`src/rtl/if_fetch_unit_if.sv`:
```
// Instruction-memory request/acknowledge bus between the fetch unit and imem.
interface if_fetch_unit_if;
    logic        imem_req;
    logic [31:0] imem_addr;
    logic        imem_ack;
    logic [31:0] imem_rdata;

    modport master (
        output imem_req,
        output imem_addr,
        input  imem_ack,
        input  imem_rdata
    );

    modport slave (
        input  imem_req,
        input  imem_addr,
        output imem_ack,
        output imem_rdata
    );
endinterface

```
`src/rtl/if_fetch_unit.sv`:
```
// Instruction-fetch stage: owns the PC, fetches one word per instruction over
// the req/ack bus, holds it for the decoder until the datapath retires it,
// then selects the next PC from NPCOp.
//
// state | meaning
// ------+----------------------------------------------------------------
// FETCH | request outstanding at pc; waiting for imem_ack
// READY | instr/pc held and valid; waiting for instr_done
// HALT  | misaligned next PC taken; bus idle until reset
module if_fetch_unit #(
    parameter logic [31:0] PC_RESET = 32'h0000_0000,
    parameter int unsigned CNT_W    = 32
) (
    input  logic                 clk,
    input  logic                 rst,
    if_fetch_unit_if.master      imem,
    output logic [31:0]          instr,
    output logic                 instr_valid,
    output logic [31:0]          pc,
    output logic [31:0]          pc_plus4,
    input  logic                 instr_done,
    input  logic [1:0]           NPCOp,
    input  logic [15:0]          imm16,
    input  logic [25:0]          imm26,
    input  logic [31:0]          rs_data,
    output logic                 addr_err,
    output logic [CNT_W-1:0]     retired_cnt
);

    typedef enum logic [1:0] {
        FETCH = 2'd0,
        READY = 2'd1,
        HALT  = 2'd2
    } state_t;

    localparam logic [1:0] NPC_PLUS4  = 2'b00;
    localparam logic [1:0] NPC_BRANCH = 2'b01;
    localparam logic [1:0] NPC_JUMP   = 2'b10;
    localparam logic [1:0] NPC_JR     = 2'b11;

    state_t      state_q;
    state_t      state_d;
    logic [31:0] pc_q;
    logic [31:0] instr_q;
    logic [31:0] npc;
    logic [31:0] branch_off;
    logic        npc_misaligned;
    logic        fetch_take;
    logic        retire;

    assign pc_plus4   = pc_q + 32'd4;
    assign branch_off = {{14{imm16[15]}}, imm16, 2'b00};

    // Next-PC selection for the instruction currently being retired.
    always_comb begin
        npc = pc_plus4;
        case (NPCOp)
            NPC_PLUS4:  npc = pc_plus4;
            NPC_BRANCH: npc = pc_plus4 + branch_off;
            NPC_JUMP:   npc = {pc_plus4[31:28], imm26, 2'b00};
            NPC_JR:     npc = rs_data;
            default:    npc = pc_plus4;
        endcase
    end

    // Only a register-sourced target can leave the low bits non-zero.
    assign npc_misaligned = (npc[1:0] != 2'b00);

    // Next-state decode; acks outside FETCH and retirements outside READY are ignored.
    always_comb begin
        state_d    = state_q;
        fetch_take = 1'b0;
        retire     = 1'b0;
        case (state_q)
            FETCH: begin
                if (imem.imem_ack) begin
                    fetch_take = 1'b1;
                    state_d    = READY;
                end
            end
            READY: begin
                if (instr_done) begin
                    retire  = 1'b1;
                    state_d = npc_misaligned ? HALT : FETCH;
                end
            end
            HALT: begin
                state_d = HALT;
            end
            default: begin
                state_d = FETCH;
            end
        endcase
    end

    // State register.
    always_ff @(posedge clk or posedge rst) begin
        if (rst) begin
            state_q <= FETCH;
        end else begin
            state_q <= state_d;
        end
    end

    // PC advances only on retirement, so imem_addr stays stable during a fetch.
    always_ff @(posedge clk or posedge rst) begin
        if (rst) begin
            pc_q <= PC_RESET;
        end else if (retire) begin
            pc_q <= npc;
        end
    end

    // Capture the fetched word on the acknowledging edge.
    always_ff @(posedge clk or posedge rst) begin
        if (rst) begin
            instr_q <= 32'h0000_0000;
        end else if (fetch_take) begin
            instr_q <= imem.imem_rdata;
        end
    end

    // Sticky misalignment flag, cleared only by reset.
    always_ff @(posedge clk or posedge rst) begin
        if (rst) begin
            addr_err <= 1'b0;
        end else if (retire && npc_misaligned) begin
            addr_err <= 1'b1;
        end
    end

    // Retired-instruction counter, including the one that causes a halt.
    always_ff @(posedge clk or posedge rst) begin
        if (rst) begin
            retired_cnt <= '0;
        end else if (retire) begin
            retired_cnt <= retired_cnt + {{(CNT_W-1){1'b0}}, 1'b1};
        end
    end

    // The request is gated by rst so the bus is idle for the whole reset pulse.
    assign imem.imem_req  = (state_q == FETCH) && !rst;
    assign imem.imem_addr = pc_q;
    assign instr          = instr_q;
    assign instr_valid    = (state_q == READY);
    assign pc             = pc_q;

endmodule

```
`src/flat_wrapper.sv`:
```
// flat-port wrapper written by rule: the top's interface ports become plain ports
module if_fetch_unit_flat 
#(
    parameter logic [31:0] PC_RESET = 32'h0000_0000,
    parameter int unsigned CNT_W    = 32
)
  (clk, rst, instr, instr_valid, pc, pc_plus4, instr_done, NPCOp, imm16, imm26, rs_data, addr_err, retired_cnt, imem_imem_req, imem_imem_addr, imem_imem_ack, imem_imem_rdata);
  if_fetch_unit_if imem_i ();
  input  logic clk;
  input  logic rst;
  output logic [31:0] instr;
  output logic instr_valid;
  output logic [31:0] pc;
  output logic [31:0] pc_plus4;
  input  logic instr_done;
  input  logic [1:0] NPCOp;
  input  logic [15:0] imm16;
  input  logic [25:0] imm26;
  input  logic [31:0] rs_data;
  output logic addr_err;
  output logic [CNT_W-1:0] retired_cnt;
  output wire logic [$bits(imem_i.imem_req)-1:0] imem_imem_req;
  output wire logic [$bits(imem_i.imem_addr)-1:0] imem_imem_addr;
  input wire logic [$bits(imem_i.imem_ack)-1:0] imem_imem_ack;
  input wire logic [$bits(imem_i.imem_rdata)-1:0] imem_imem_rdata;
  assign imem_imem_req = imem_i.imem_req;
  assign imem_imem_addr = imem_i.imem_addr;
  assign imem_i.imem_ack = imem_imem_ack;
  assign imem_i.imem_rdata = imem_imem_rdata;
  if_fetch_unit #(.PC_RESET(PC_RESET), .CNT_W(CNT_W)) u_core (.clk(clk), .rst(rst), .imem(imem_i), .instr(instr), .instr_valid(instr_valid), .pc(pc), .pc_plus4(pc_plus4), .instr_done(instr_done), .NPCOp(NPCOp), .imm16(imm16), .imm26(imm26), .rs_data(rs_data), .addr_err(addr_err), .retired_cnt(retired_cnt));
endmodule
```
`config.mk`:
```
export PLATFORM = ihp-sg13g2
export DESIGN_NAME = if_fetch_unit_flat
export DESIGN_NICKNAME = d
export VERILOG_FILES = /design/src/rtl/if_fetch_unit_if.sv /design/src/rtl/if_fetch_unit.sv /design/src/flat_wrapper.sv
export SDC_FILE = /design/constraint.sdc
export NUM_CORES = 1
export LEC_CHECK = 0
export ABC_CLOCK_PERIOD_IN_PS = 4019
export BUFFER_PORTS_ARGS = -buffer_cell sg13g2_buf_4
export CAP_MARGIN = 20
export CELL_PAD_IN_SITES_DETAIL_PLACEMENT = 0
export CELL_PAD_IN_SITES_GLOBAL_PLACEMENT = 1
export CORE_MARGIN = 24
export CORE_UTILIZATION = 40
export DETAILED_ROUTE_END_ITERATION = 8
export PLACE_DENSITY = 0.92
export SKIP_LAST_GASP = 1
export SYNTH_ARGS = -nofsm -noshare
export SYNTH_HDL_FRONTEND = slang
export SYNTH_SLANG_ARGS = --single-unit
```
`constraint.sdc`:
```
create_clock -name clk -period 4.02 [get_ports clk]
set_input_delay 0.402 -clock clk [delete_from_list [all_inputs] [get_ports clk]]
set_output_delay 0.402 -clock clk [all_outputs]
set_load 0.02 [all_outputs]
```
==> out/qor.yml, run 1 <==
outcome: "complete, but fails checks"
violations: "fanout limit"
slowest_delay_ns: 0.37
end_kind: "primary output"
p_sw_w: 0.00217
cts_buffers: 17
synth_top_area_cell: "dfrbpq_1"
power_density_nw_per_um2: 306
core_um2: 36300
maxSlewViolCount: 0
tap_cells: 0
critical_path_required_ns: 3.62
fin_skew_ns: 0.0171
synth.distinct_cells: 38
n_fill_cell: 2070
route.metal4.wl_um: 1400
grt_pass1_wl_um: 64600
clk_pin_slew_worst_paths_ns: 0.03
numPortBuffers: 274
num_vias: 8462
period_share_pct: 77.4
nNetsFinal: 1416
path_class: "flip-flop to primary output"
ys_seq_elements: 99
cp_max_fo: 8
track_usage_pct: 9.79
route.detailed.drc: 0
pwr-share-clk_pct: 16.0
die_width_um: 240
dp_hpwl_um: 36400
slew_headroom_pct: 77.2
htree_levels: 4
drv_fanout: 1
postSynthCellCount: 1042
die_height_um: 240
rsz0062_at_grt: "false"
syn_nets: 1154
finalCriticalPeriod_ns: 3.11
syn_to_final_growth_pct: 29.5
ant_nets: 0
clk_path_buf_depth: 2
grt_max_degree: 17
yosys-top-cells-area: "dfrbpq_1 33%, mux2_1 6.3%, xnor2_1 5.7%"
drtIter0Drc: 480
p_seq_share_pct: 34.6
swShare_pct: 37.0
antenna_found_initial: 0
p_int_w: 0.00369
grt-ovfl-total: 0
worst_slack_ns: 0.910
fin_setup_tns_ns: 0
cts-resized-gates: 0
yosysSeqAreaShare_pct: 32.8
cts_tree: "done"
routed_wl_um: 44100
finalSetupViolations: 0
arrival_ns: 2.71
start_util_pct: 40.7
syn_avg_cell_area_um2: 14.2
timing.fmax_ghz: 0.322
drtPass1Iterations: 5
grt_pass1_vias: 8425
tightest_slew_ns: 0.571
hold_path_class: "input port to flip-flop"
worstPathCellList: "buf_1 > and4_1 > nand3_1 > or4_1 > nor4_2 > and3_1 > nand2_1 > xnor2_1 > buf_4"
via_per_inst: 6.43
gp_congestion: 0.645
power_leakage_nw: 1210
maxCapViolCount: 0
wl_metal2_um: 21800
dp_slack_ns: 1.03
num_antenna_cells: 0
io_pins: 275
synth-main-ff-cell: "dfrbpq_1"
post-synth-top-area-fraction_pct: 32.8
power_frac_comb_pct: 49.4
routedWlPerCell_um: 33.5
rows: 50
dr_wl_metal3_um: 20900
postCtsSetupRepairBufs: 0
cts-root-buf: "buf_8"
syn_area_um2: 14800
yosysWarnings: 1
dieArea_um2: 57700
utilization_pct: 52.7
clkSinkCount: 99
crit_slowest_cell: "nand3_1"
cp-start-kind: "flip-flop"
final-hold-violation-count: 0
drive_gt1_share_pct: 23.9
peakVddDrop_mv: 11.3
cts-hold-fix-buffers: 0
clk_latency_ns: 0.31
==> layer usage <==
| metal | vias up | part of all wire, % | track usage [%] |
|---|---|---|---|
| Metal1 | 4270 | - | - |
| Metal5 | - | 0.014 | 0 |
| Metal4 | 2 | 3.2 | 0.0900 |
| Metal2 | 3945 | 49 | 23.2 |
| Metal3 | 245 | 47 | 16.6 |
==> cell type report <==
type | instances | area (um^2) | area share (%)
Clock buffer | 17 | 749 | 3.92
Inverter | 62 | 341 | 1.78
Clock inverter | 13 | 70.8 | 0.370
Multi-Input combinational cell | 757 | 8460 | 44.2
Sequential cell | 99 | 4850 | 25.4
Timing Repair Buffer | 367 | 4650 | 24.3
==> power by group through the flow <==
stage	clock network, W	logic [W]	registers (W)
final	0.000935	0.00289	0.00203
after global routing	0.000984	0.00311	0.00206
after CTS	0.000944	0.00289	0.00203
after detailed placement	0	0.00287	0.00204
after global placement	0	0.00285	0.00202
after floorplan	0	0.00160	0.00215
==> kinds of logic (layout without fill, tap and decap cells) <==
logic type / count (synthesis) / after routing / synth area share (%)
AOI/OAI and AO/OA: 180 / 180 / 12.4
xor gates and xnor gates: 78 / 78 / 7.67
buffers and inverters: 186 / 459 / 9.84
DFF: 99 / 99 / 32.8
muxes: 61 / 61 / 8.73
and+or+nand+nor: 438 / 438 / 28.5
==> cell usage in the layout, fill, tap and decap left out, types with 9 or more instances in the layout <==
master,Yosys,final
buf_1,91,93
nand2_1,85,85
nor3_1,35,35
nand3_1,51,51
a221oi_1,24,24
dfrbpq_1,99,99
nand4_1,32,32
o21ai_1,76,76
xnor2_1,58,58
and3_1,16,16
and2_1,23,23
buf_4,8,274
and4_1,12,12
inv_1,60,73
a22oi_1,25,25
nor2_1,70,70
mux4_1,9,9
a21oi_1,49,49
or4_1,13,13
nor4_1,30,30
buf_16,1,16
mux2_1,51,51
nand2b_1,25,25
xor2_1,20,20
==> registers in the layout, summed over array words and instances, names as in the netlist <==
name and count:
u_core.instr 32, u_core.addr_err 1, u_core.retired_cnt 32, u_core.state_q 2, u_core.imem.imem_addr 32
==> synthesized netlist by cell type, types with 8 or more instances <==
master,n
nand2b_1,25
dfrbpq_1,99
nand4_1,32
nand2_1,85
nand3_1,51
nor3_1,35
a221oi_1,24
mux2_1,51
inv_1,60
o21ai_1,76
nor3_2,8
nor2_1,70
and2_1,23
buf_2,19
buf_1,91
xnor2_1,58
nor4_1,30
a21oi_1,49
a22oi_1,25
and4_1,12
and3_1,16
xor2_1,20
or3_1,8
mux4_1,9
or4_1,13
buf_4,8
==> metrics by stage <==
stage / hold slack (ns) / instance area, um^2 / cells / power [W]
finish: 0.276 / 19100 / 1315 / 0.00586
global placement: 0.274 / 18300 / 1285 / 0.00487
detailed placement: 0.284 / 18300 / 1285 / 0.00491
floorplan: 0.276 / 14800 / 1042 / 0.00375
CTS: 0.265 / 19100 / 1315 / 0.00587
global route: 0.239 / 19100 / 1315 / 0.00615
==> critical path, delay by kind of cell (launching register included) <==
kind / cells / cell delay [ns]
buf+inv: 2 / 0.37
xor+xnor: 1 / 0.21
simple gates: 6 / 1.61
flops: 1 / 0.22
==> final timing paths <==
path                                               start                        end  slack (ns)  depth (start not counted)
worst max-delay path            u_core.imem.imem_addr[2]               pc_plus4[31]        0.91                          9
worst min-delay path                          rs_data[0]   u_core.imem.imem_addr[0]        0.28                          3
worst max register to register  u_core.imem.imem_addr[2]  u_core.imem.imem_addr[31]        0.95                         14
worst min register to register    u_core.retired_cnt[27]     u_core.retired_cnt[27]        0.29                          1
max in group asynchronous                            rst  u_core.imem.imem_addr[11]        2.51                          6
min in group asynchronous                            rst            u_core.instr[2]        0.46                          2
Power figures use the tool's default switching activity.
==> run 2, diff against run 1 <==
- ABC_AREA: default -> 1
- ABC_CLOCK_PERIOD_IN_PS: 4019 -> 2900
- CORE_UTILIZATION: 40 -> 38
- PLACE_DENSITY: 0.92 -> 0.93
- clock period: 4.02 -> 2.9 ns (I/O delays scaled with it)
==> run 2 against run 1 <==
The flow finishes with violations (fanout limit, setup timing). Register-to-register slack got worse by 1.3 ns. Utilization increased by 7.9 points. Critical path depth increased by 29. Worst hold slack worse by 0.095 ns. Clock power up 35%. Clock skew grew 0.0016 ns. Largest cell class is now buffers. Largest power group is now registers.
==> out/qor.yml, run 2 <==
outcome: "complete, but fails checks"
violations: "fanout limit, setup timing"
rr_worst_depth: 38
power_density_nw_per_um2: 180
tap_cells: 0
r2r-start: "u_core.imem.imem_addr[3]"
drtPass1Iterations: 5
arrival_ns: 3.44
syn_area_um2: 11500
num_antenna_cells: 0
synth.distinct_cells: 30
utilization_pct: 60.6
antenna_found_initial: 0
end_kind: "flip-flop"
synth-main-ff-cell: "dfrbpq_1"
cts_tree: "done"
yosysWarnings: 1
synth_top_area_cell: "dfrbpq_1"
cts_buffers: 17
cts-root-buf: "buf_8"
worstHoldStart: "imem_imem_rdata[21]"
multi_input_area_um2: 5640
hold_path_class: "input port to flip-flop"
peakVddDrop_mv: 7.63
clk_latency_ns: 0.30
start_util_pct: 38.9
postSynthCellCount: 791
final_common_cell: "buf_4"
grt_max_degree: 17
nNetsFinal: 1374
grt_pass1_wl_um: 50700
cp_max_fo: 6
num_vias: 6891
dp_hpwl_um: 27900
slew_headroom_pct: 83.0
die_height_um: 222
maxCapViolCount: 0
syn_avg_cell_area_um2: 14.5
routed_wl_um: 35400
design_area_um2: 17900
synth_top_cells_by_count: "111 x inv_1, 99 x dfrbpq_1, 98 x nand2_1"
syn_to_final_growth_pct: 55.9
clk_path_buf_depth: 2
route.detailed.drc: 0
rows: 45
via_per_inst: 5.41
rrSetupSlack_ns: -0.38
rsz0062_at_grt: "true"
yosysSeqAreaShare_pct: 42.3
yosys.cell_count.top_type: "inv_1"
timing.fmax_ghz: 0.305
tightest_slew_ns: 0.426
track_usage_pct: 9.18
grt_pass1_vias: 6882
cts-hold-fix-buffers: 0
numPortBuffers: 274
n_fill_cell: 1561
routedWlPerCell_um: 27.8
fin_skew_ns: 0.0188
crit_top_cell: "buf_1"
final-hold-violation-count: 0
final_cell_mix: "269 x buf_4, 210 x buf_1, 117 x inv_1"
period_share_pct: 113
dieArea_um2: 49100
drv_fanout: 1
die_width_um: 222
maxSlewViolCount: 0
clkSinkCount: 99
critical_path_required_ns: 3.06
core_um2: 29500
drive_gt1_share_pct: 33.0
fin_setup_tns_ns: -3.28
place_area_um2: 15800
r2r-end: "u_core.imem.imem_addr[10]"
crit_slowest_cell: "dfrbpq_2"
finalSetupViolations: 17
worst_slack_ns: -0.377
htree_levels: 4
ant_nets: 0
seq_area_um2: 4860
gp_congestion: 0.582
clk_pin_slew_worst_paths_ns: 0.03
path_class: "flip-flop to flip-flop"
drtIter0Drc: 379
ys_seq_elements: 99
dp_slack_ns: -0.152
syn_nets: 903
power_w: 0.00321
cp-start-kind: "flip-flop"
finalCriticalPeriod_ns: 3.28
slowest_delay_ns: 0.19
post-synth-top-area-fraction_pct: 42.3
hold_depth: 2
grt-ovfl-total: 0
io_pins: 275
power_leakage_nw: 876
min_to: "u_core.instr[21]"
yosys-top-cells-area: "dfrbpq_1 42%, xnor2_1 8.2%, nand2_1 6.2%"
==> run 2: cell count changes after synthesis, sizes merged, moves of 16 or more <==
cell and change:
a21oi -32, nand2 +21, nor4 -37, inv +55, nand4 -26, nor2 +17, a21o +21, mux2 -20
o21ai -62, and2 -16, nor3 -36, buf -60, nand2b -17
==> run 2: metal layers <==
layer   GRT usage [%]  wire [um]  vias to the layer above
Metal1              -          -                     3599
Metal2           22.6      18400                     3085
Metal3           14.8      15800                      205
Metal4          0.171       1190                        2
Metal5              0         12                        -
==> run 2: logic make-up after synthesis <==
group / Yosys count / synth area share (%)
AND/OR/NAND/NOR: 291 / 21.3
buffers and inverters: 181 / 10.2
multiplexers: 32 / 5.07
flip-flops: 99 / 42.3
XOR/XNOR: 70 / 8.87
AO/OA/AOI/OAI: 118 / 12.2
==> run 2: cell type report <==
type	instances	share of cell area, %
flip-flops and latches	99	27.2
multi-input cells	511	31.5
clock buffers	17	4.19
repair buffers	516	33.0
clock inverters	13	0.396
inverters	117	3.70
==> run 2: what timing repair did <==
item	in CTS	in global routing
pin swaps	19	56
setup buffers	99	78
resized for setup	21	75
endpoints found under the setup margin	13	29
==> run 2: stage by stage <==
stage          hold WS [ns]  std cells
6_report              0.181       1273
5_1_grt               0.146       1273
4_1_cts               0.154       1246
3_5_place_dp          0.277       1119
3_3_place_gp          0.268       1119
2_1_floorplan         0.262        791
==> run 2: power breakdown <==
group	internal [W]	total [W]	switching, W
combinational	0.0000999	0.000185	0.0000848
sequential	0.00176	0.00176	0
clock	0.000839	0.00126	0.000424
==> run 2: worst max-delay path by stage <==
stage / end / slack, ns / start / depth (start not counted)
6_report: u_core.imem.imem_addr[10] / -0.38 / u_core.imem.imem_addr[3] / 38
5_1_grt: u_core.imem.imem_addr[10] / -0.67 / u_core.imem.imem_addr[3] / 38
4_1_cts: pc_plus4[31] / -0.21 / u_core.imem.imem_addr[4] / 31
3_5_place_dp: u_core.imem.imem_addr[30] / -0.15 / u_core.imem.imem_addr[3] / 33
3_3_place_gp: u_core.imem.imem_addr[30] / -0.04 / imm16[0] / 33
2_1_floorplan: u_core.imem.imem_addr[31] / -0.33 / u_core.imem.imem_addr[2] / 36
==> run 2: worst max-delay path, delay by kind of cell (launching register included) <==
family | cells | cell delay (ns)
AOI/OAI and AO/OA | 2 | 0.18
xor gates and xnor gates | 1 | 0.18
DFF | 1 | 0.19
buffers and inverters | 25 | 1.82
and+or+nand+nor | 10 | 0.77
==> run 3, diff against run 2 <==
- ABC_CLOCK_PERIOD_IN_PS: 2900 -> default
- CORE_ASPECT_RATIO: default -> 1.4
==> run 3 against run 2 <==
The flow still finishes with violations (fanout limit, setup timing). Cell area rose by 1.5%. First-iteration DRC count rose by 34%. Global-route usage rose by 0.83 points. Worst hold slack improved by 0.0039 ns. Combinational power barely moved. Count of clock-buffer cells in the layout did not move. Clock skew fell by 0.012 ns. Sequential share of layout area fell by 0.44 points. Critical endpoint is now u_core.imem.imem_addr[29]. Largest cell class unchanged.
==> out/qor.yml, run 3 (synthesis results as in run 2) <==
hold_path_class: "input port to flip-flop"
period_share_pct: 115
drive_gt1_share_pct: 32.6
finalSetupViolations: 18
power_leakage_nw: 853
cp_max_fo: 2
tap_cells: 0
nNetsFinal: 1403
utilization_pct: 61.9
peakVddDrop_mv: 2.13
final_common_cell: "buf_4"
slowest_delay_ns: 0.19
critPathBufInv: 12
dieArea_um2: 49400
start_util_pct: 39.1
critical_path_required_ns: 3.06
htree_levels: 4
power_density_nw_per_um2: 179
numPortBuffers: 274
arrival_ns: 3.51
syn_to_final_growth_pct: 58.3
route.metal4.wl_um: 2080
wl_metal2_um: 19200
ant_nets: 0
grt_max_degree: 17
slew_headroom_pct: 84.5
n_fill_cell: 1544
path_delay_family: "simple AND/OR/NAND/NOR gates"
drtIter0Drc: 507
die_height_um: 253
grt-ovfl-total: 0
die_width_um: 195
power_w: 0.00324
place_area_um2: 15800
clk_pin_slew_worst_paths_ns: 0.03
timing.fmax_ghz: 0.299
num_vias: 7200
track_usage_pct: 10.0
seq_area_um2: 4850
worst_slack_ns: -0.448
rsz0062_at_grt: "true"
multi_input_area_um2: 5680
tightest_slew_ns: 0.389
final-hold-violation-count: 0
clkSinkCount: 99
grt_pass1_wl_um: 56000
route.detailed.drc: 0
io_pins: 275
core_um2: 29300
maxSlewViolCount: 0
grt_pass1_vias: 7334
end_kind: "flip-flop"
maxCapViolCount: 0
clk_latency_ns: 0.30
gp_congestion: 0.592
dp_hpwl_um: 28200
design_area_um2: 18100
routedWlPerCell_um: 28.9
crit_slowest_cell: "dfrbpq_1"
rows: 53
drv_fanout: 1
via_per_inst: 5.53
routed_wl_um: 37700
cts-root-buf: "buf_8"
fin_skew_ns: 0.00694
fin_setup_tns_ns: -4.62
timing.hold.ws_ns: 0.185
final_cell_mix: "270 x buf_4, 243 x buf_1, 118 x inv_1"
cts_buffers: 17
cp-start-kind: "flip-flop"
dr_wl_metal3_um: 16400
finalCriticalPeriod_ns: 3.35
clk_path_buf_depth: 2
path_class: "flip-flop to flip-flop"
antenna_found_initial: 0
violations: "fanout limit, setup timing"
drtPass1Iterations: 4
outcome: "complete, but fails checks"
cts_tree: "done"
num_antenna_cells: 0
[run 3: final timing paths]
path                                        endpoint  slack [ns]                     start  cells past startpoint
min                                 u_core.instr[23]        0.18       imem_imem_rdata[23]                      2
min in group asynchronous      u_core.retired_cnt[4]        0.37                       rst                      2
max in group asynchronous     u_core.retired_cnt[27]        1.74                       rst                      5
max reg2reg                u_core.imem.imem_addr[29]       -0.45  u_core.imem.imem_addr[5]                     38
max                        u_core.imem.imem_addr[29]       -0.45  u_core.imem.imem_addr[5]                     38
min reg2reg                   u_core.retired_cnt[31]        0.29    u_core.retired_cnt[31]                      1
[run 3: final cells by class]
type	count	share of cell area [%]
clock buffers	17	4.13
repair buffers	545	33.8
multi-input cells	511	31.3
flip-flops and latches	99	26.7
inverters	117	3.63
clock inverters	13	0.390
[run 3: timing repair]
| action | in CTS | in global routing |
|---|---|---|
| hold buffers | 0 | 0 |
| setup endpoints to repair | 13 | 34 |
| hold endpoints to repair | 0 | 0 |
| gates resized for setup | 18 | 88 |
| setup buffers | 196 | 59 |
| pin swaps | 13 | 48 |
[run 3: per-layer routing]
layer	GRT usage (%)	vias to the layer above	part of all wire (%)
Metal1	-	3651	-
Metal2	25.2	3267	51
Metal3	15.2	282	44
Metal4	0.822	0	5.5
Metal5	0	-	0
[run 3: metrics by stage]
| stage | setup slack (ns) | instances |
|---|---|---|
| floorplan | -0.333 | 791 |
| global placement | -0.0165 | 1115 |
| detailed placement | -0.0975 | 1115 |
| CTS | -0.234 | 1333 |
| global route | -0.667 | 1302 |
| finish | -0.448 | 1302 |
[run 3: power breakdown]
part | internal, W | switching, W
sequential | 0.00176 | 0
clock | 0.000839 | 0.000449
combinational | 0.0000994 | 0.0000883
